## src/rtl/page_walk_scheduler_pkg.sv

```systemverilog
// ---------------------------------------------------------------------------
// ptw_pkg
//   Shared types and helpers for the page walk scheduler.
//   - ptw_state_e : walker FSM state (IDLE / SCAN / RESP).
//   - pte_* functions : bit positions of the fields inside a page-table
//     entry laid out as {valid, vpn[VPN_W-1:0], ppn[PPN_W-1:0]}.
//   - PTE_* localparams : the same positions for the default 5/5 widths.
// ---------------------------------------------------------------------------
package ptw_pkg;

  typedef enum logic [1:0] {
    IDLE = 2'd0,
    SCAN = 2'd1,
    RESP = 2'd2
  } ptw_state_e;

  localparam int DEF_VPN_W = 5;
  localparam int DEF_PPN_W = 5;

  // Entry layout helpers, usable with any VPN/PPN width.
  function automatic int pte_valid_bit(input int vpn_w, input int ppn_w);
    return vpn_w + ppn_w;
  endfunction

  function automatic int pte_vpn_msb(input int vpn_w, input int ppn_w);
    return vpn_w + ppn_w - 1;
  endfunction

  function automatic int pte_vpn_lsb(input int ppn_w);
    return ppn_w;
  endfunction

  function automatic int pte_ppn_msb(input int ppn_w);
    return ppn_w - 1;
  endfunction

  localparam int PTE_VALID_BIT = pte_valid_bit(DEF_VPN_W, DEF_PPN_W);
  localparam int PTE_VPN_MSB   = pte_vpn_msb(DEF_VPN_W, DEF_PPN_W);
  localparam int PTE_VPN_LSB   = pte_vpn_lsb(DEF_PPN_W);
  localparam int PTE_PPN_MSB   = pte_ppn_msb(DEF_PPN_W);
  localparam int PTE_PPN_LSB   = 0;

endpackage

```

## src/rtl/page_walk_scheduler_rr_arbiter.sv

```systemverilog
// ---------------------------------------------------------------------------
// rr_arbiter
//   Purely combinational round-robin pick. Grants the first asserted request
//   found when searching upward from ptr, wrapping past N_REQ-1 to 0.
//   Ports:
//     req   [N_REQ-1:0] : request vector
//     ptr   [PTR_W-1:0] : index with highest priority this cycle
//     grant [N_REQ-1:0] : one-hot grant (all zero when req is zero)
// ---------------------------------------------------------------------------
module rr_arbiter #(
  parameter  int N_REQ = 2,
  localparam int PTR_W = (N_REQ > 1) ? $clog2(N_REQ) : 1
) (
  input  logic [N_REQ-1:0] req,
  input  logic [PTR_W-1:0] ptr,
  output logic [N_REQ-1:0] grant
);

  logic found;

  // Two passes avoid a modulo index: first [ptr, N_REQ-1], then [0, ptr-1].
  always_comb begin
    grant = '0;
    found = 1'b0;
    for (int i = 0; i < N_REQ; i++) begin
      if (!found && (i >= int'(ptr)) && req[i]) begin
        grant[i] = 1'b1;
        found    = 1'b1;
      end
    end
    for (int i = 0; i < N_REQ; i++) begin
      if (!found && (i < int'(ptr)) && req[i]) begin
        grant[i] = 1'b1;
        found    = 1'b1;
      end
    end
  end

endmodule

```

## src/rtl/page_walk_scheduler.sv

```systemverilog
// ---------------------------------------------------------------------------
// page_walk_scheduler
//   Shares one page-table read port between N_REQ TLB-miss clients. One
//   request is accepted at a time (round robin), the table is scanned
//   linearly one entry per cycle against a 1-cycle-latency read port, and a
//   single-cycle response goes back to the accepted client.
//
//   Ports:
//     clk, rst     : clock, synchronous active-high reset
//     req_valid    : per-client request
//     req_vpn      : client i VPN at [i*VPN_W +: VPN_W]
//     req_ready    : one-hot accept (IDLE only)
//     resp_valid   : one-hot, one-cycle response pulse
//     resp_hit     : translation found (held until next response)
//     resp_ppn     : translated PPN, 0 on miss (held until next response)
//     pt_rd_en     : page-table read strobe
//     pt_rd_idx    : page-table read index
//     pt_rd_data   : {valid, vpn, ppn}, returned the cycle after pt_rd_en
//     busy         : FSM not in IDLE
//     dbg_state    : current FSM state
//
//   Handshake: a request transfers on a rising edge where
//   req_valid[i] & req_ready[i] are both high. req_ready is combinational,
//   one-hot, only in IDLE and never during reset; a client must hold
//   req_valid/req_vpn stable until accepted and may withdraw at any time.
//   resp_valid carries no back-pressure: it is a one-cycle pulse.
// ---------------------------------------------------------------------------
module page_walk_scheduler
  import ptw_pkg::*;
#(
  parameter int N_REQ      = 2,
  parameter int VPN_W      = 5,
  parameter int PPN_W      = 5,
  parameter int PT_ENTRIES = 32,
  // 2**IDX_W must be >= PT_ENTRIES.
  parameter int IDX_W      = 5
) (
  input  logic                     clk,
  input  logic                     rst,
  input  logic [N_REQ-1:0]         req_valid,
  input  logic [N_REQ*VPN_W-1:0]   req_vpn,
  output logic [N_REQ-1:0]         req_ready,
  output logic [N_REQ-1:0]         resp_valid,
  output logic                     resp_hit,
  output logic [PPN_W-1:0]         resp_ppn,
  output logic                     pt_rd_en,
  output logic [IDX_W-1:0]         pt_rd_idx,
  input  logic [1+VPN_W+PPN_W-1:0] pt_rd_data,
  output logic                     busy,
  output ptw_state_e               dbg_state
);

  localparam int PTR_W   = (N_REQ > 1) ? $clog2(N_REQ) : 1;
  localparam int VLD_BIT = pte_valid_bit(VPN_W, PPN_W);
  localparam int VPN_MSB = pte_vpn_msb(VPN_W, PPN_W);
  localparam int VPN_LSB = pte_vpn_lsb(PPN_W);
  localparam int PPN_MSB = pte_ppn_msb(PPN_W);

  localparam logic [IDX_W-1:0] LAST_IDX  = IDX_W'(PT_ENTRIES - 1);
  localparam logic [PTR_W-1:0] LAST_PTR  = PTR_W'(N_REQ - 1);

  // Registered state
  ptw_state_e       state_q;
  logic [PTR_W-1:0] ptr_q;
  logic [PTR_W-1:0] client_q;
  logic [VPN_W-1:0] vpn_q;
  logic             rd_en_q;
  logic [IDX_W-1:0] rd_idx_q;
  logic             data_vld_q;   // pt_rd_data carries a real entry this cycle
  logic [IDX_W-1:0] cmp_idx_q;    // index of the entry on pt_rd_data
  logic [N_REQ-1:0] resp_valid_q;
  logic             hit_q;
  logic [PPN_W-1:0] ppn_q;

  // Combinational
  logic [N_REQ-1:0] grant;
  logic [PTR_W-1:0] winner;
  logic [PTR_W-1:0] ptr_d;
  logic [VPN_W-1:0] req_vpn_sel;
  logic [N_REQ-1:0] client_oh;
  logic             accept;
  logic             match;
  logic             last_cmp;

  rr_arbiter #(.N_REQ(N_REQ)) u_arb (
    .req   (req_valid),
    .ptr   (ptr_q),
    .grant (grant)
  );

  // Ready is only offered from IDLE, and withheld while reset is applied.
  assign req_ready = ((state_q == IDLE) && !rst) ? grant : '0;
  assign accept    = |req_ready;

  always_comb begin
    winner      = '0;
    req_vpn_sel = '0;
    for (int i = 0; i < N_REQ; i++) begin
      if (grant[i]) begin
        winner      = PTR_W'(i);
        req_vpn_sel = req_vpn[i*VPN_W +: VPN_W];
      end
    end
  end

  assign ptr_d = (winner == LAST_PTR) ? '0 : winner + 1'b1;

  always_comb begin
    client_oh = '0;
    for (int i = 0; i < N_REQ; i++) begin
      client_oh[i] = (client_q == PTR_W'(i));
    end
  end

  // data_vld_q gates the compare so an X bus on idle read cycles is ignored.
  assign match    = data_vld_q && pt_rd_data[VLD_BIT] &&
                    (pt_rd_data[VPN_MSB:VPN_LSB] == vpn_q);
  assign last_cmp = data_vld_q && (cmp_idx_q == LAST_IDX);

  always_ff @(posedge clk) begin
    if (rst) begin
      state_q      <= IDLE;
      ptr_q        <= '0;
      client_q     <= '0;
      vpn_q        <= '0;
      rd_en_q      <= 1'b0;
      rd_idx_q     <= '0;
      data_vld_q   <= 1'b0;
      cmp_idx_q    <= '0;
      resp_valid_q <= '0;
      hit_q        <= 1'b0;
      ppn_q        <= '0;
    end else begin
      // Read pipeline bookkeeping: what is issued now is compared next cycle.
      data_vld_q   <= rd_en_q;
      cmp_idx_q    <= rd_idx_q;
      resp_valid_q <= '0;

      case (state_q)
        IDLE: begin
          if (accept) begin
            vpn_q    <= req_vpn_sel;
            client_q <= winner;
            ptr_q    <= ptr_d;
            rd_en_q  <= 1'b1;
            rd_idx_q <= '0;
            state_q  <= SCAN;
          end
        end

        SCAN: begin
          if (match) begin
            // The read issued this cycle is dropped by clearing rd_en_q.
            hit_q        <= 1'b1;
            ppn_q        <= pt_rd_data[PPN_MSB:0];
            rd_en_q      <= 1'b0;
            resp_valid_q <= client_oh;
            state_q      <= RESP;
          end else if (last_cmp) begin
            hit_q        <= 1'b0;
            ppn_q        <= '0;
            rd_en_q      <= 1'b0;
            resp_valid_q <= client_oh;
            state_q      <= RESP;
          end else if (rd_en_q) begin
            // Stop issuing once the last entry is out; the scan then waits
            // one cycle for its compare.
            if (rd_idx_q == LAST_IDX) begin
              rd_en_q <= 1'b0;
            end else begin
              rd_idx_q <= rd_idx_q + 1'b1;
            end
          end
        end

        RESP: begin
          state_q <= IDLE;
        end

        default: begin
          state_q <= IDLE;
        end
      endcase
    end
  end

  assign resp_valid = resp_valid_q;
  assign resp_hit   = hit_q;
  assign resp_ppn   = ppn_q;
  assign pt_rd_en   = rd_en_q;
  assign pt_rd_idx  = rd_idx_q;
  assign busy       = (state_q != IDLE);
  assign dbg_state  = state_q;

endmodule

```

## config.mk

```make
export PLATFORM = asap7
export DESIGN_NAME = page_walk_scheduler
export DESIGN_NICKNAME = d
export VERILOG_FILES = /design/src/rtl/page_walk_scheduler_pkg.sv /design/src/rtl/page_walk_scheduler_rr_arbiter.sv /design/src/rtl/page_walk_scheduler.sv
export SDC_FILE = /design/constraint.sdc
export NUM_CORES = 1
export LEC_CHECK = 0
export ABC_AREA = 1
export BUFFER_PORTS_ARGS = -buffer_cell BUFx2_ASAP7_75t_R
export CAP_MARGIN = 30
export CORE_ASPECT_RATIO = 2
export CORE_UTILIZATION = 34
export CORNER = WC
export CTS_CLUSTER_SIZE = 25
export DETAILED_ROUTE_END_ITERATION = 6
export GPL_TIMING_DRIVEN = 1
export PLACE_DENSITY = 0.55
export SYNTH_ARGS = -nofsm -noshare
export SYNTH_HDL_FRONTEND = slang
export SYNTH_SLANG_ARGS = --single-unit
export TNS_END_PERCENT = 100
```

## constraint.sdc

```tcl
# times in ps, capacitances in fF
create_clock -name clk -period 400 [get_ports clk]
set_input_delay 0 -clock clk [delete_from_list [all_inputs] [get_ports clk]]
set_output_delay 0 -clock clk [all_outputs]
set_load 2 [all_outputs]
```

* Yosys cells after proc, flatten, opt, wreduce, memory -nomap -nowiden
Cells that the tools add are included.
** Cells by class
- Add/sub/neg operators :: 2
- $lt $le $gt $ge :: 2
- Eq/ne operators :: 10
- Mux-type cells :: 31
- Bitwise gates (word level) :: 2
- Reduce and logical (&&, ||, !) cells :: 22
** Operator list (number)
- $mux 5 :: 9
- $mux 1 :: 13
- $mux 2 :: 6
- $eq 5x5->1 const B :: 2
- $ne 2x2->1 const B :: 5
- $pmux 5 s2 :: 1
- $logic_and 1x1->1 :: 8
- $reduce_and 2->1 :: 4
- $reduce_and 6->1 :: 1
- $reduce_bool 2->1 :: 3
- $add 5x1->5 const B :: 1
- $eq 5x5->1 :: 1
- $pmux 2 s2 :: 1
- $reduce_or 2->1 :: 2
- $logic_not 1->1 :: 3
- $ne 3x3->1 const B :: 1
- $eq 2x1->1 const B :: 1
- $logic_not 2->1 :: 1
- $not 1->1 :: 2
- $pmux 1 s2 :: 1
- $add 1x1->1 const B :: 1
- $ge 1x1->1 const A :: 1
- $lt 1x1->1 const A :: 1
** Storage, ports and cells
- Flip-flop bits (word level) :: 29
- Input bits :: 25
- Output and inout bits :: 19
- Logic and storage cells :: 80

* Depth between registers and ports, before layout
Gate-level depths: netlist of the first run.
- Depth in word-level cells :: 14
- Depth in mapped cells :: 8
- Gate-level depth less buffers :: 8

* By module
A second synthesis of the first run with hierarchy kept.
** Second synthesis, totals
- Cells, all modules :: 199
- Area total of the unflattened synthesis :: 24.815 µm²
** By module, submodules not included
- page_walk_scheduler :: times used 1, cells an instance 194, area each 24.422 µm², seq. area each 8.456 µm²
- rr_arbiter :: times used 1, cells an instance 5, area each 0.394 µm², seq. area each 0.000 µm²

* Worst setup path before layout of the first run
Ideal clock, no wire load.
- Kind :: register to register
- From :: register state_q[1], in the netlist dbg_state[1]
- To :: register vpn_q[2]
- Library setup time :: 8.2 ps
- Data arrival time :: 356.3 ps
- Required time :: 391.8 ps
- Slack :: 35.5 ps
- Cell stages (with the launch flop) :: 9
- Path buffers :: 2
- Period minus slack after synthesis :: 364.5 ps
- Path through :: DFFHQNx1 NAND2x2 NOR2x2 AND2x4 NOR2x2 BUFx6f NAND2x1 OA211x2 BUFx3
** On the way
- Longest elaborated chain between the ends :: 5
** RTL lines
- start, declared :: RTL line page_walk_scheduler.sv:63 : ptw_state_e state_q;
- start signal, assigned :: RTL line page_walk_scheduler.sv:122 : state_q <= IDLE;
- start signal, assigned :: RTL line page_walk_scheduler.sv:147 : state_q <= SCAN;
- start signal, assigned :: RTL line page_walk_scheduler.sv:158 : state_q <= RESP;
- $logic_not 2->1 :: RTL line page_walk_scheduler.sv:92 : assign req_ready = ((state_q == IDLE) && !rst) ? grant : '0;
- $logic_and 1x1->1 :: RTL line page_walk_scheduler.sv:92
- $mux 2 :: RTL line page_walk_scheduler.sv:92
- via req_ready[0] :: RTL line page_walk_scheduler.sv:42 : output logic [N_REQ-1:0] req_ready,
- $reduce_or 2->1 :: RTL line page_walk_scheduler.sv:93 : assign accept = |req_ready;
- $reduce_and 2->1 (no line)
- end signal, assigned :: RTL line page_walk_scheduler.sv:142 : vpn_q <= req_vpn_sel;
- end, declared :: RTL line page_walk_scheduler.sv:66 : logic [VPN_W-1:0] vpn_q;
The timed path passes the listed nets, and every way through them passes these cells.
A chain may end at the register's enable or synchronous reset.

* Final worst setup path of the first run
- From :: register vpn_q[3]
- To :: register ppn_q[4], in the netlist resp_ppn[4]
** On the way
- Longest elaborated chain between the ends :: 4
- Elaborated cells on any way between the ends :: 5
- Those cells by class :: 1 x eq/ne; 1 x mux; 3 x reduce/logical
** RTL lines
- $eq 5x5->1 (*) :: RTL line page_walk_scheduler.sv:117 : (pt_rd_data[VPN_MSB:VPN_LSB] == vpn_q);
- $logic_and 1x1->1 (*) :: RTL line page_walk_scheduler.sv:116 : assign match = data_vld_q && pt_rd_data[VLD_BIT] &&
- $reduce_bool 2->1 (no line)
- $reduce_and 2->1 (no line)
- end signal, assigned :: RTL line page_walk_scheduler.sv:155 : ppn_q <= pt_rd_data[PPN_MSB:0];
- end, declared :: RTL line page_walk_scheduler.sv:73 : logic [PPN_W-1:0] ppn_q;
Every way passes the cells marked *; elsewhere a longest branch is shown, timed or not.

==> results of run 1 <==
==> flip-flops by register name, summed over array words and instances, names as in the netlist <==
signal	cells
cmp_idx_q	5
pt_rd_idx	5
resp_ppn	5
vpn_q	5
dbg_state	2
resp_valid	2
client_q	1
data_vld_q	1
pt_rd_en	1
ptr_q	1
resp_hit	1
==> per-stage QoR <==
step | instances | hold WS (ps) | util (%) | setup slack (ps) | power, W
after floorplan | 197 | 26.99 | - | 35.48 | 0.0001310
after global placement | 326 | 55.55 | 42.44 | 35.85 | 0.0001418
after detailed placement | 326 | 56.02 | 42.44 | 31.60 | 0.0001419
after CTS | 350 | 0.2241 | 45.17 | 28.77 | 0.0001880
after global routing | 354 | 0.5390 | 45.58 | 10.77 | 0.0001940
final | 354 | 3.687 | 45.58 | 33.11 | 0.0001862
==> Yosys cell counts, types with 3 or more instances <==
cell / count / area (sq um)
OAI21x1: 12 / 1.400
INVx2: 4 / 0.2333
NAND2x1: 17 / 1.487
BUFx2: 8 / 0.5832
NOR2x1: 22 / 1.925
DFFHQNx1: 29 / 8.456
NAND3x1: 5 / 0.8019
AND2x4: 4 / 0.5832
OR3x1: 5 / 0.4374
NAND2x2: 4 / 0.5832
XOR2x2: 6 / 0.9623
AND3x1: 3 / 0.2624
INVx1: 29 / 1.268
AND2x2: 3 / 0.2624
OA21x2: 3 / 0.3062
AOI21x1: 17 / 1.983
NOR2x2: 3 / 0.4374
OA211x2: 6 / 0.6998
BUFx3: 4 / 0.3499
AO22x1: 5 / 0.6561
==> worst max-delay path, stage by stage, from the launching register on <==
cell	delay, ps
DFFHQNx1	105
NOR2x1	34
NOR2x1	31
NAND2x2	26
NOR3x2	28
AOI21x1	27
BUFx2	50
OAI21x1	22
AOI21x1	20
==> area by class of cell <==
cell class	count	share of cell area [%]
multi-input cells	121	42.18
flip-flops and latches	29	26.06
repair buffers	75	16.85
well taps	88	7.907
inverters	34	4.852
clock buffers	7	2.156
==> worst max path at each step <==
stage | startpoint | endpoint
6_report | vpn_q[3]$_SDFFE_PP0P_ | resp_ppn[4]$_SDFFE_PP0P_
4_1_cts | vpn_q[3]$_SDFFE_PP0P_ | resp_ppn[4]$_SDFFE_PP0P_
5_1_grt | vpn_q[3]$_SDFFE_PP0P_ | resp_ppn[4]$_SDFFE_PP0P_
3_5_place_dp | vpn_q[3]$_SDFFE_PP0P_ | resp_ppn[4]$_SDFFE_PP0P_
3_3_place_gp | vpn_q[3]$_SDFFE_PP0P_ | resp_ppn[4]$_SDFFE_PP0P_
2_1_floorplan | dbg_state[1]$_SDFFE_PP0P_ | vpn_q[2]$_SDFFE_PP0P_
==> cells by family after synthesis <==
logic type,Yosys count
compound gates,47
xor+xnor,6
buf+inv,47
flops,29
simple gates,68
==> per-layer routing <==
| metal | part of all wire, % | global-route usage, % | wire length, um |
|---|---|---|---|
| M4 | 4.9 | 1.872 | 23 |
| M3 | 56 | 13.08 | 261 |
| M5 | 7.3 | 3.723 | 34 |
| M7 | 0 | 0 | 0 |
| M2 | 32 | 8.543 | 147 |
| M6 | 0 | 0 | 0 |
==> report_power, final <==
group | switching, W | leakage (nW) | internal, W
logic | 0.0000337 | 280 | 0.0000258
registers | 0.00000519 | 76.0 | 0.0000764
clock network | 0.0000217 | 11.1 | 0.0000230
==> qor.csv, run 1 <==
stage,metric,value,unit
status,status,finished clean,
global_routing,first-pass GRT wire length,771,um
sta,"Setup violations, final",0,
hold_path,Worst Hold Depth,3,
floorplanning,Initial Util,34.83,%
finish,multi-input logic area,13.69,sq um
finish,Layout area overhead,30.86,%
sta,Final period util,91.72,%
routing,DRT Pass-1 Iters,2,
finish,"Net count, final",291,
routing,# DRC,0,
synth,Post-synth ARST share,0,%
global_routing,largest net degree at the start of global routing,16,
routing,Avg Vias per Cell,4.938,
finish,Sequential Area,8.456,sq um
pwr,maximum vdd ir drop,0.001008,V
routing,post-route ant nets,0,
routing,First DRT Iteration DRCs,8,
clocking,CTS Sinks,29,
finish,"commonest non-fill, non-tap cell in the layout",BUFx2,
place,"Cell Area, Placed",30.22,sq um
sta,RSZ-0062 raised after global routing,no,
setup_path,CP Data Arrival Time,420,ps
finish,post-layout instance area,32.46,sq um
routing,final WL,466,um
floorplanning,Die Width,8.039,um
sta,Period minus WS final,366.9,ps
clocking,maximum root-to-sink buffer count,2,
synth,Synth Instances,197,
clocking,"Reg clk slew, reported paths",27,ps
place,Post-DP HPWL,385.1,um
setup_path,reg2reg start,vpn_q[3]$_SDFFE_PP0P_,
finish,share of cells above drive strength 1,44.36,%
hold_path,Hold WC Path Type,in -> reg,
sta,Highest Clock Rate,2.726,GHz
synth,Compound-Gate Fraction of Synth Area,22.16,%
floorplanning,die area,113.2,sq um
global_routing,Congestion Overflow GR,0,
global_routing,vias in the first global route,1830,
sta,Final Hold Viols,0,
sta,Clock Skew,4.213,ps
sta,Slew Limit Fails,0,
clocking,Post-CTS Setup Bufs,0,
setup_path,FF-to-FF setup slack,33,ps
synth,Synth cell types,28,
synth,Yosys reg bits,29,
floorplanning,core area,71.21,sq um
synth,post-synthesis sequential area ratio,34.10,%
clocking,worst-skew pair later-pin latency,77,ps
clocking,Post-CTS Resized,0,
finish,most frequent cells in the layout,"76 x BUFx2, 29 x INVx1, 29 x DFFHQNx1, 22 x NOR2x1",
routing,WL per Instance,1.316,um
sta,Slew @ Worst Pin,139.6,ps
routing,routed via count,1748,
sta,max_slew headroom,56.39,%
floorplanning,Ports,44,
global_routing,gr usage total,5.598,%
setup_path,Worst Setup Path Type,reg -> reg,
setup_path,CP startpoint kind,register,
place,I/O Buffers,43,
hold_path,hold path startpoint,req_vpn[3],
synth,post-synthesis adder-cell area fraction,0,%
setup_path,Crit Reg-Reg Endpoint,resp_ppn[4]$_SDFFE_PP0P_,
synth,Mapped Nets,222,
hold_path,hold endpoint,vpn_q[3]$_SDFFE_PP0P_,
job,maxcap violations,0,
setup_path,Worst setup EP type,register,
floorplanning,Core Rows,44,
synth,Simple-Gate Fraction of Synth Area,29.16,%
setup_path,crit path max fanout,6,
synth,synthesized cell area,24.80,sq um
finish,antenna diode count,0,
pwr,PwrDens,5737,mW/mm^2
finish,filler instances,401,
synth,Avg Inst Size Synth,0.1259,sq um
clocking,clk root buf,BUFx4,
clocking,CTS buffer count,5,
floorplanning,Die Y,14.08,um
pwr,Leak,366.8,nW
setup_path,Worst Path Required,453,ps
clocking,H-Tree Depth,2,
place,gp weighted congestion,0.5201,
clocking,"Hold-fix buffers, CTS",17,
synth,XOR/XNOR Fraction of Synth Area,3.880,%
synth,Synth Flop Type,DFFHQNx1,
sta,setup_tns,0,ps
clocking,CTS tree,done,
setup_path,Worst R2R Path Depth,8,
synth,largest family of logic cells by synthesized area,simple AND/OR/NAND/NOR gates,
synth,Ys Warns,1,
(Power assumes the default switching activity.)
==> run 2: changes to the inputs <==
--- a/config.mk
+++ b/config.mk
@@ -5,7 +5,6 @@
 export SDC_FILE = /design/constraint.sdc
 export NUM_CORES = 1
 export LEC_CHECK = 0
-export ABC_AREA = 1
 export BUFFER_PORTS_ARGS = -buffer_cell BUFx2_ASAP7_75t_R
 export CAP_MARGIN = 30
 export CORE_ASPECT_RATIO = 2
@@ -14,7 +13,7 @@
 export CTS_CLUSTER_SIZE = 25
 export DETAILED_ROUTE_END_ITERATION = 6
 export GPL_TIMING_DRIVEN = 1
-export PLACE_DENSITY = 0.55
+export PLACE_DENSITY = 0.56
 export SYNTH_ARGS = -nofsm -noshare
 export SYNTH_HDL_FRONTEND = slang
 export SYNTH_SLANG_ARGS = --single-unit
==> run 2 against run 1 <==
Against the previous run: sequential power shrank 9.7%; clock power shrank 11%; first-iteration DRC count grew to 7.4 times the previous value; power shrank 23%; non-clock buffer count shrank 5; critical path type unchanged.
==> qor.csv, run 2 <==
stage,metric,value,unit,change
synth,Yosys reg bits,29,,unchanged
setup_path,CP Data Arrival Time,457,ps,was 420 ps
pwr,maximum vdd ir drop,0.002080,V,was 0.001008 V
floorplanning,core area,56.29,sq um,was 71.21 sq um
sta,max_slew headroom,74.13,%,was 56.39%
routing,final WL,434,um,was 466 um
sta,Final period util,96.58,%,was 91.72%
sta,"Setup violations, final",0,,unchanged
setup_path,reg2reg start,vpn_q[3]$_SDFFE_PP0P_,,unchanged
finish,share of cells above drive strength 1,48.85,%,was 44.36%
synth,cell taking the most area after synthesis,DFFHQNx1,,unchanged
sta,Period minus WS final,386.3,ps,was 366.9 ps
floorplanning,Core Rows,39,,was 44
routing,post-route ant nets,0,,unchanged
place,DP Cell Count,268,,was 326
setup_path,crit path max fanout,6,,unchanged
place,gp weighted congestion,0.5098,,was 0.5201
sta,Final Hold Viols,0,,unchanged
synth,Synth Instances,150,,was 197
global_routing,vias in the first global route,1564,,was 1830
clocking,worst-skew pair later-pin latency,75,ps,was 77 ps
setup_path,Crit Reg-Reg Endpoint,pt_rd_idx[1]$_SDFFE_PP0P_,,was resp_ppn[4]$_SDFFE_PP0P_
setup_path,"slowest stage delay, CP",109,ps,was 105 ps
finish,Layout area overhead,35.40,%,was 30.86%
routing,WL per Instance,1.471,um,was 1.316 um
sta,Slew @ Worst Pin,82.80,ps,was 139.6 ps
synth,Ys Warns,1,,unchanged
setup_path,CP startpoint kind,register,,unchanged
synth,Synth cell types,31,,was 28
sta,setup_tns,0,ps,unchanged
clocking,Post-CTS Resized,0,,unchanged
routing,First DRT Iteration DRCs,59,,was 8
sta,Slew Limit Fails,0,,unchanged
setup_path,Worst R2R Path Depth,5,,was 8
global_routing,first-pass GRT wire length,691,um,was 771 um
pwr,PwrDens,5338,mW/mm^2,was 5737 mW/mm^2
clocking,maximum root-to-sink buffer count,2,,unchanged
synth,share of the synthesized area in the top cell type,42.68,%,was 34.10%
sta,Highest Clock Rate,2.589,GHz,was 2.726 GHz
routing,routed via count,1567,,was 1748
synth,Mapped Nets,175,,was 222
global_routing,gr usage total,5.825,%,was 5.598%
job,maxcap violations,0,,unchanged
setup_path,WP buf/inv,0,,was 1
synth,Synth area leaders,"DFFHQNx1 43%, INVx1 6.2%, OA211x2 4.7%",,"was DFFHQNx1 34%, AOI21x1 8.0%, NOR2x1 7.8%"
floorplanning,Ports,44,,unchanged
sta,RSZ-0062 raised after global routing,no,,unchanged
setup_path,Crit. Startpoint,vpn_q[3]$_SDFFE_PP0P_,,unchanged
setup_path,worst path cell trace,AO22x1 -> OR4x1 -> OR3x2 -> AO21x1 -> OA211x2,,was NOR2x1 -> NOR2x1 -> NAND2x2 -> NOR3x2 -> AOI21x1 -> BUFx2 -> OAI21x1 -> AOI21x1
pwr,Leak,300.6,nW,was 366.8 nW
hold_path,Hold WC Path Type,in -> reg,,unchanged
routing,DRT Pass-1 Iters,2,,unchanged
finish,most frequent cells in the layout,"76 x BUFx2, 29 x DFFHQNx1, 28 x INVx1, 10 x NOR2x1, 8 x OA211x2",,"was 76 x BUFx2, 29 x INVx1, 29 x DFFHQNx1, 22 x NOR2x1"
finish,"commonest non-fill, non-tap cell in the layout",BUFx2,,unchanged
synth,Avg Inst Size Synth,0.1321,sq um,was 0.1259 sq um
hold_path,hold path startpoint,req_vpn[7],,was req_vpn[3]
clocking,"Hold-fix buffers, CTS",13,,was 17
floorplanning,Initial Util,35.20,%,was 34.83%
global_routing,largest net degree at the start of global routing,12,,was 16
global_routing,Congestion Overflow GR,0,,unchanged
routing,Avg Vias per Cell,5.312,,was 4.938
hold_path,Worst Hold Depth,3,,unchanged
clocking,"Reg clk slew, reported paths",47,ps,was 27 ps
clocking,CTS Sinks,29,,unchanged
synth,commonest cells in the netlist,"29 x DFFHQNx1, 28 x INVx1, 10 x NOR2x1",,"was 29 x DFFHQNx1, 29 x INVx1, 22 x NOR2x1"
synth,Post-synth ARST share,0,%,unchanged
synth,synthesized cell area,19.81,sq um,was 24.80 sq um
clocking,CTS tree,done,,unchanged
status,status,finished clean,,unchanged
clocking,H-Tree Depth,2,,unchanged
finish,"Net count, final",241,,was 291
place,Post-DP HPWL,340.4,um,was 385.1 um
setup_path,CP top delay family,compound AO/OA/AOI/OAI gates,,was simple AND/OR/NAND/NOR gates
synth,post-synthesis sequential area ratio,42.68,%,was 34.10%
routing,# DRC,0,,unchanged
synth,Synth Flop Type,DFFHQNx1,,unchanged
finish,antenna diode count,0,,unchanged
setup_path,Worst Path Required,471,ps,was 453 ps
setup_path,Slowest cell on crit path,DFFHQNx1,,unchanged
floorplanning,Die Width,7.398,um,was 8.039 um
clocking,CTS buffer count,5,,unchanged
pwr,Tot Pwr,0.0001432,W,was 0.0001862 W
clocking,Post-CTS Setup Bufs,0,,unchanged
setup_path,Worst setup EP type,register,,unchanged
sta,Clock Skew,7.858,ps,was 4.213 ps
place,I/O Buffers,43,,unchanged
setup_path,Worst Setup Path Type,reg -> reg,,unchanged
hold_path,hold endpoint,vpn_q[2]$_SDFFE_PP0P_,,was vpn_q[3]$_SDFFE_PP0P_
finish,fin cells,295,,was 354
synth,most frequent cell after synthesis,DFFHQNx1,,
floorplanning,die area,94.66,sq um,was 113.2 sq um
setup_path,FF-to-FF setup slack,14,ps,was 33 ps
clocking,clk root buf,BUFx2,,was BUFx4
floorplanning,Die Y,12.80,um,was 14.08 um
==> run 2: cell types whose count changed in the layout (fill, tap and decap cells not counted), sizes merged, moves of 4 or more <==
cell	before	now
OR4	0	4
AOI21	17	1
AO221	0	6
NOR2	25	10
XOR2	6	2
INV	34	30
NAND2	21	6
BUF	82	77
OAI21	12	2
==> run 2: final cells by class <==
type	count	area [sq um]
clock inverters	1	0.07290
inverters	29	1.283
flip-flops and latches	29	8.456
clock buffers	7	0.5540
multi-input cells	81	9.083
well taps	78	2.274
repair buffers	70	5.103
fillers	315	29.47
==> run 2: cell families after synthesis <==
kind of cell,synth area share [%]
simple gates,19.06
flops,42.68
compound gates,22.52
xor+xnor,4.268
buf+inv,11.48
==> run 2: report_power, final <==
group / internal (W) / switching [W]
registers: 0.0000714 / 0.00000218
clock network: 0.0000162 / 0.0000235
logic: 0.0000156 / 0.0000141
==> run 2: per-layer routing <==
layer  global-route usage (%)  wire length, um  up-vias
M7                          0                0        -
M1                          -                -      632
M2                      10.44              140      828
M5                      2.610               23        0
M6                          0                0        0
M4                      2.679               40       21
M3                      12.52              230       86
==> run 2: how the worst max path moves through the flow <==
| stage | cells past startpoint | slack [ps] | endpoint |
|---|---|---|---|
| 6_report | 5 | 14 | pt_rd_idx[1]$_SDFFE_PP0P_ |
| 5_1_grt | 5 | 2 | resp_ppn[2]$_SDFFE_PP0P_ |
| 4_1_cts | 5 | 14 | pt_rd_idx[3]$_SDFFE_PP0P_ |
| 3_5_place_dp | 5 | 21 | pt_rd_idx[3]$_SDFFE_PP0P_ |
| 3_3_place_gp | 5 | 25 | pt_rd_idx[1]$_SDFFE_PP0P_ |
| 2_1_floorplan | 6 | 7 | pt_rd_idx[1]$_SDFFE_PP0P_ |
==> run 2: metrics by stage <==
stage | hold WS (ps) | utilization, % | cell area, sq um | setup slack (ps)
after detailed placement | 37.21 | 44.08 | 24.82 | 21.46
after global routing | 0.1932 | 47.66 | 26.83 | 2.119
after CTS | 0.9289 | 46.88 | 26.39 | 13.61
after floorplan | 11.45 | - | 19.81 | 6.596
after global placement | 37.30 | 44.08 | 24.82 | 24.96
final | 6.252 | 47.66 | 26.83 | 13.69
==> run 2: worst reg2reg max path: cells and delay by family (launching register included) <==
kind / cells / stage delay, ps
flip-flops: 1 / 109
AO/OA/AOI/OAI: 3 / 145
AND/OR/NAND/NOR: 2 / 129
==> run 3: changes to the inputs <==
==> constraint.sdc (replaced) <==
# times in ps, capacitances in fF
create_clock -name clk -period 380 [get_ports clk]
set_input_delay 0 -clock clk [delete_from_list [all_inputs] [get_ports clk]]
set_output_delay 0 -clock clk [all_outputs]
set_load 2 [all_outputs]
==> run 3 against run 2 <==
Against the previous run: the run now ends with negative setup slack unresolved; combinational power is 7.4% higher; clock power is 28% higher; routed wire length is 3.9% lower; critical path depth is the same; clock skew grew 0.94 ps; cell area rose by 1.2%; utilization is 0.57 points higher; global-route usage shrank 0.11 points; sequential power rose by 5.2%; die area did not move.
==> qor.csv, run 3 (synthesis results as in run 2) <==
stage,metric,value,unit,change
setup_path,FF-to-FF setup slack,-3,ps,was 14 ps
global_routing,Congestion Overflow GR,0,,unchanged
finish,Post-Route Utilization,48.23,%,was 47.66%
floorplanning,Die Width,7.398,um,unchanged
setup_path,Worst Path Required,436,ps,was 471 ps
pwr,net switching power,0.00004167,W,was 0.00003973 W
floorplanning,Ports,44,,unchanged
routing,WL M4,40,um,unchanged
sta,Highest Clock Rate,2.609,GHz,was 2.589 GHz
status,status,finished with violations,,was finished clean
global_routing,gr usage total,5.718,%,was 5.825%
job,maxcap violations,0,,unchanged
sta,RSZ-0062 raised after global routing,yes,,was no
clocking,CTS Sinks,29,,unchanged
setup_path,crit path max fanout,6,,unchanged
floorplanning,Initial Util,35.20,%,unchanged
pwr,Flop pwr share,48.3,%,was 51.5%
routing,DR WL M3,220,um,was 230 um
finish,most frequent cells in the layout,"77 x BUFx2, 29 x DFFHQNx1, 28 x INVx1, 10 x NOR2x1, 8 x OA211x2",,"was 76 x BUFx2, 29 x DFFHQNx1, 28 x INVx1, 10 x NOR2x1, 8 x OA211x2"
global_routing,GR Layer Usage M3,12.39,%,was 12.52%
routing,First DRT Iteration DRCs,39,,was 59
pwr,PwrDens,5911,mW/mm^2,was 5338 mW/mm^2
place,Post-DP HPWL,334.3,um,was 340.4 um
sta,setup_tns,-5.857,ps,was 0 ps
hold_path,Hold WC Path Type,in -> reg,,unchanged
setup_path,CP Data Arrival Time,439,ps,was 457 ps
sta,"Setup violations, final",2,,was 0
global_routing,vias in the first global route,1508,,was 1564
pwr,maximum vdd ir drop,0.002654,V,was 0.002080 V
pwr,Clk network pwr share,31.8,%,was 27.7%
setup_path,Crit. Startpoint,vpn_q[3]$_SDFFE_PP0P_,,unchanged
pwr,Leak,307.3,nW,was 300.6 nW
global_routing,M4 GRT Util,3.326,%,was 2.679%
finish,"commonest non-fill, non-tap cell in the layout",BUFx2,,unchanged
clocking,CTS buffer count,5,,unchanged
sta,Clock Skew,8.802,ps,was 7.858 ps
clocking,CTS tree,done,,unchanged
global_routing,Top Usage Layer GRT,M3,,unchanged
hold_path,hold path startpoint,pt_rd_data[0],,was req_vpn[7]
setup_path,reg2reg start,vpn_q[3]$_SDFFE_PP0P_,,unchanged
finish,"Net count, final",243,,was 241
sta,Final period util,100.8,%,was 96.58%
sta,post-route setup slack,-3.229,ps,was 13.69 ps
place,gp weighted congestion,0.5158,,was 0.5098
clocking,clk root buf,BUFx2,,unchanged
pwr,switching share of power,25.97,%,was 27.74%
clocking,"Reg clk slew, reported paths",43,ps,was 47 ps
floorplanning,Die Y,12.80,um,unchanged
setup_path,Worst setup EP type,register,,unchanged
floorplanning,die area,94.66,sq um,unchanged
sta,Slew Limit Fails,0,,unchanged
finish,fin cells,297,,was 295
status,failing checks,negative setup slack,,
finish,Layout area overhead,37.01,%,was 35.40%
global_routing,grt M2 use,9.506,%,was 10.44%
routing,wl on M2,139,um,was 140 um
global_routing,largest net degree at the start of global routing,10,,was 12
sta,Period minus WS final,383.2,ps,was 386.3 ps
sta,Hold WS,7.508,ps,was 6.252 ps
pwr,logic gate share of total power,19.9,%,was 20.8%
sta,max_slew headroom,74.25,%,was 74.13%
setup_path,CP startpoint kind,register,,unchanged
floorplanning,Core Rows,39,,unchanged
routing,WL per Instance,1.404,um,was 1.471 um
clocking,worst-skew pair later-pin latency,76,ps,was 75 ps
routing,DRT Pass-1 Iters,4,,was 2
pwr,Pint,0.0001185,W,was 0.0001032 W
clocking,maximum root-to-sink buffer count,2,,unchanged
clocking,H-Tree Depth,2,,unchanged
routing,post-route ant nets,0,,unchanged
routing,# DRC,0,,unchanged
place,DP Cell Count,269,,was 268
routing,Avg Vias per Cell,5.037,,was 5.312
finish,antenna diode count,0,,unchanged
setup_path,Worst Setup Path Type,reg -> reg,,unchanged
global_routing,first-pass GRT wire length,660,um,was 691 um
place,I/O Buffers,43,,unchanged
finish,share of cells above drive strength 1,49.32,%,was 48.85%
routing,routed via count,1496,,was 1567
sta,Final Hold Viols,0,,unchanged
floorplanning,core area,56.29,sq um,unchanged
sta,Slew @ Worst Pin,82.39,ps,was 82.80 ps
routing,final WL,417,um,was 434 um
run 3: path summary, 6_finish.rpt:
check,end,depth (start not counted)
hold / removal,resp_ppn[0]$_SDFFE_PP0P_,4
setup reg to reg,pt_rd_idx[3]$_SDFFE_PP0P_,5
hold reg to reg,data_vld_q$_SDFF_PP0_,1
setup / recovery,pt_rd_idx[3]$_SDFFE_PP0P_,5
run 3: cell type report:
type	count	area [sq um]
multi-input cells	81	9.083
fillers	295	29.15
well taps	78	2.274
clock buffers	8	0.8019
flip-flops and latches	29	8.456
repair buffers	72	5.249
inverters	29	1.283
run 3: metrics by stage:
step	instance area, sq um	power [W]	worst slack [ps]
2_1_floorplan	19.81	0.0001020	-11.84
3_3_place_gp	24.89	0.0001094	5.090
4_1_cts	26.71	0.0001603	-3.385
5_1_grt	27.15	0.0001658	-16.18
3_5_place_dp	24.89	0.0001097	-0.5968
6_report	27.15	0.0001605	-3.229
run 3: timing repair:
action                                  4_1_cts  5_1_grt
endpoints found under the setup margin        3       10
hold buffers                                 13        6
gates cloned                                  0        0
pin swaps                                     0        6
gates resized for setup                       0        0
hold endpoints to repair                     13        6
setup buffers                                 1        0
run 3: critical path: stages (launching register included):
cell and delay, ps:
DFFHQNx1 107, AO22x1 54, OR4x1 55, OR3x2 74, NAND3x1 30, AO32x1 43
run 3: power groups by stage:
stage	clock network [W]	logic, W	registers (W)
final	0.0000510	0.0000320	0.0000775
after global routing	0.0000544	0.0000337	0.0000777
after CTS	0.0000515	0.0000312	0.0000776
after detailed placement	0	0.0000290	0.0000806
after global placement	0	0.0000288	0.0000806
after floorplan	0	0.0000213	0.0000807
run 3: per-layer routing:
layer  part of all wire [%]  up-vias
M1                        -      638
M4                      9.6       20
M6                        0        0
M7                        0        -
M5                      4.1        0
M2                       33      765
M3                       53       73
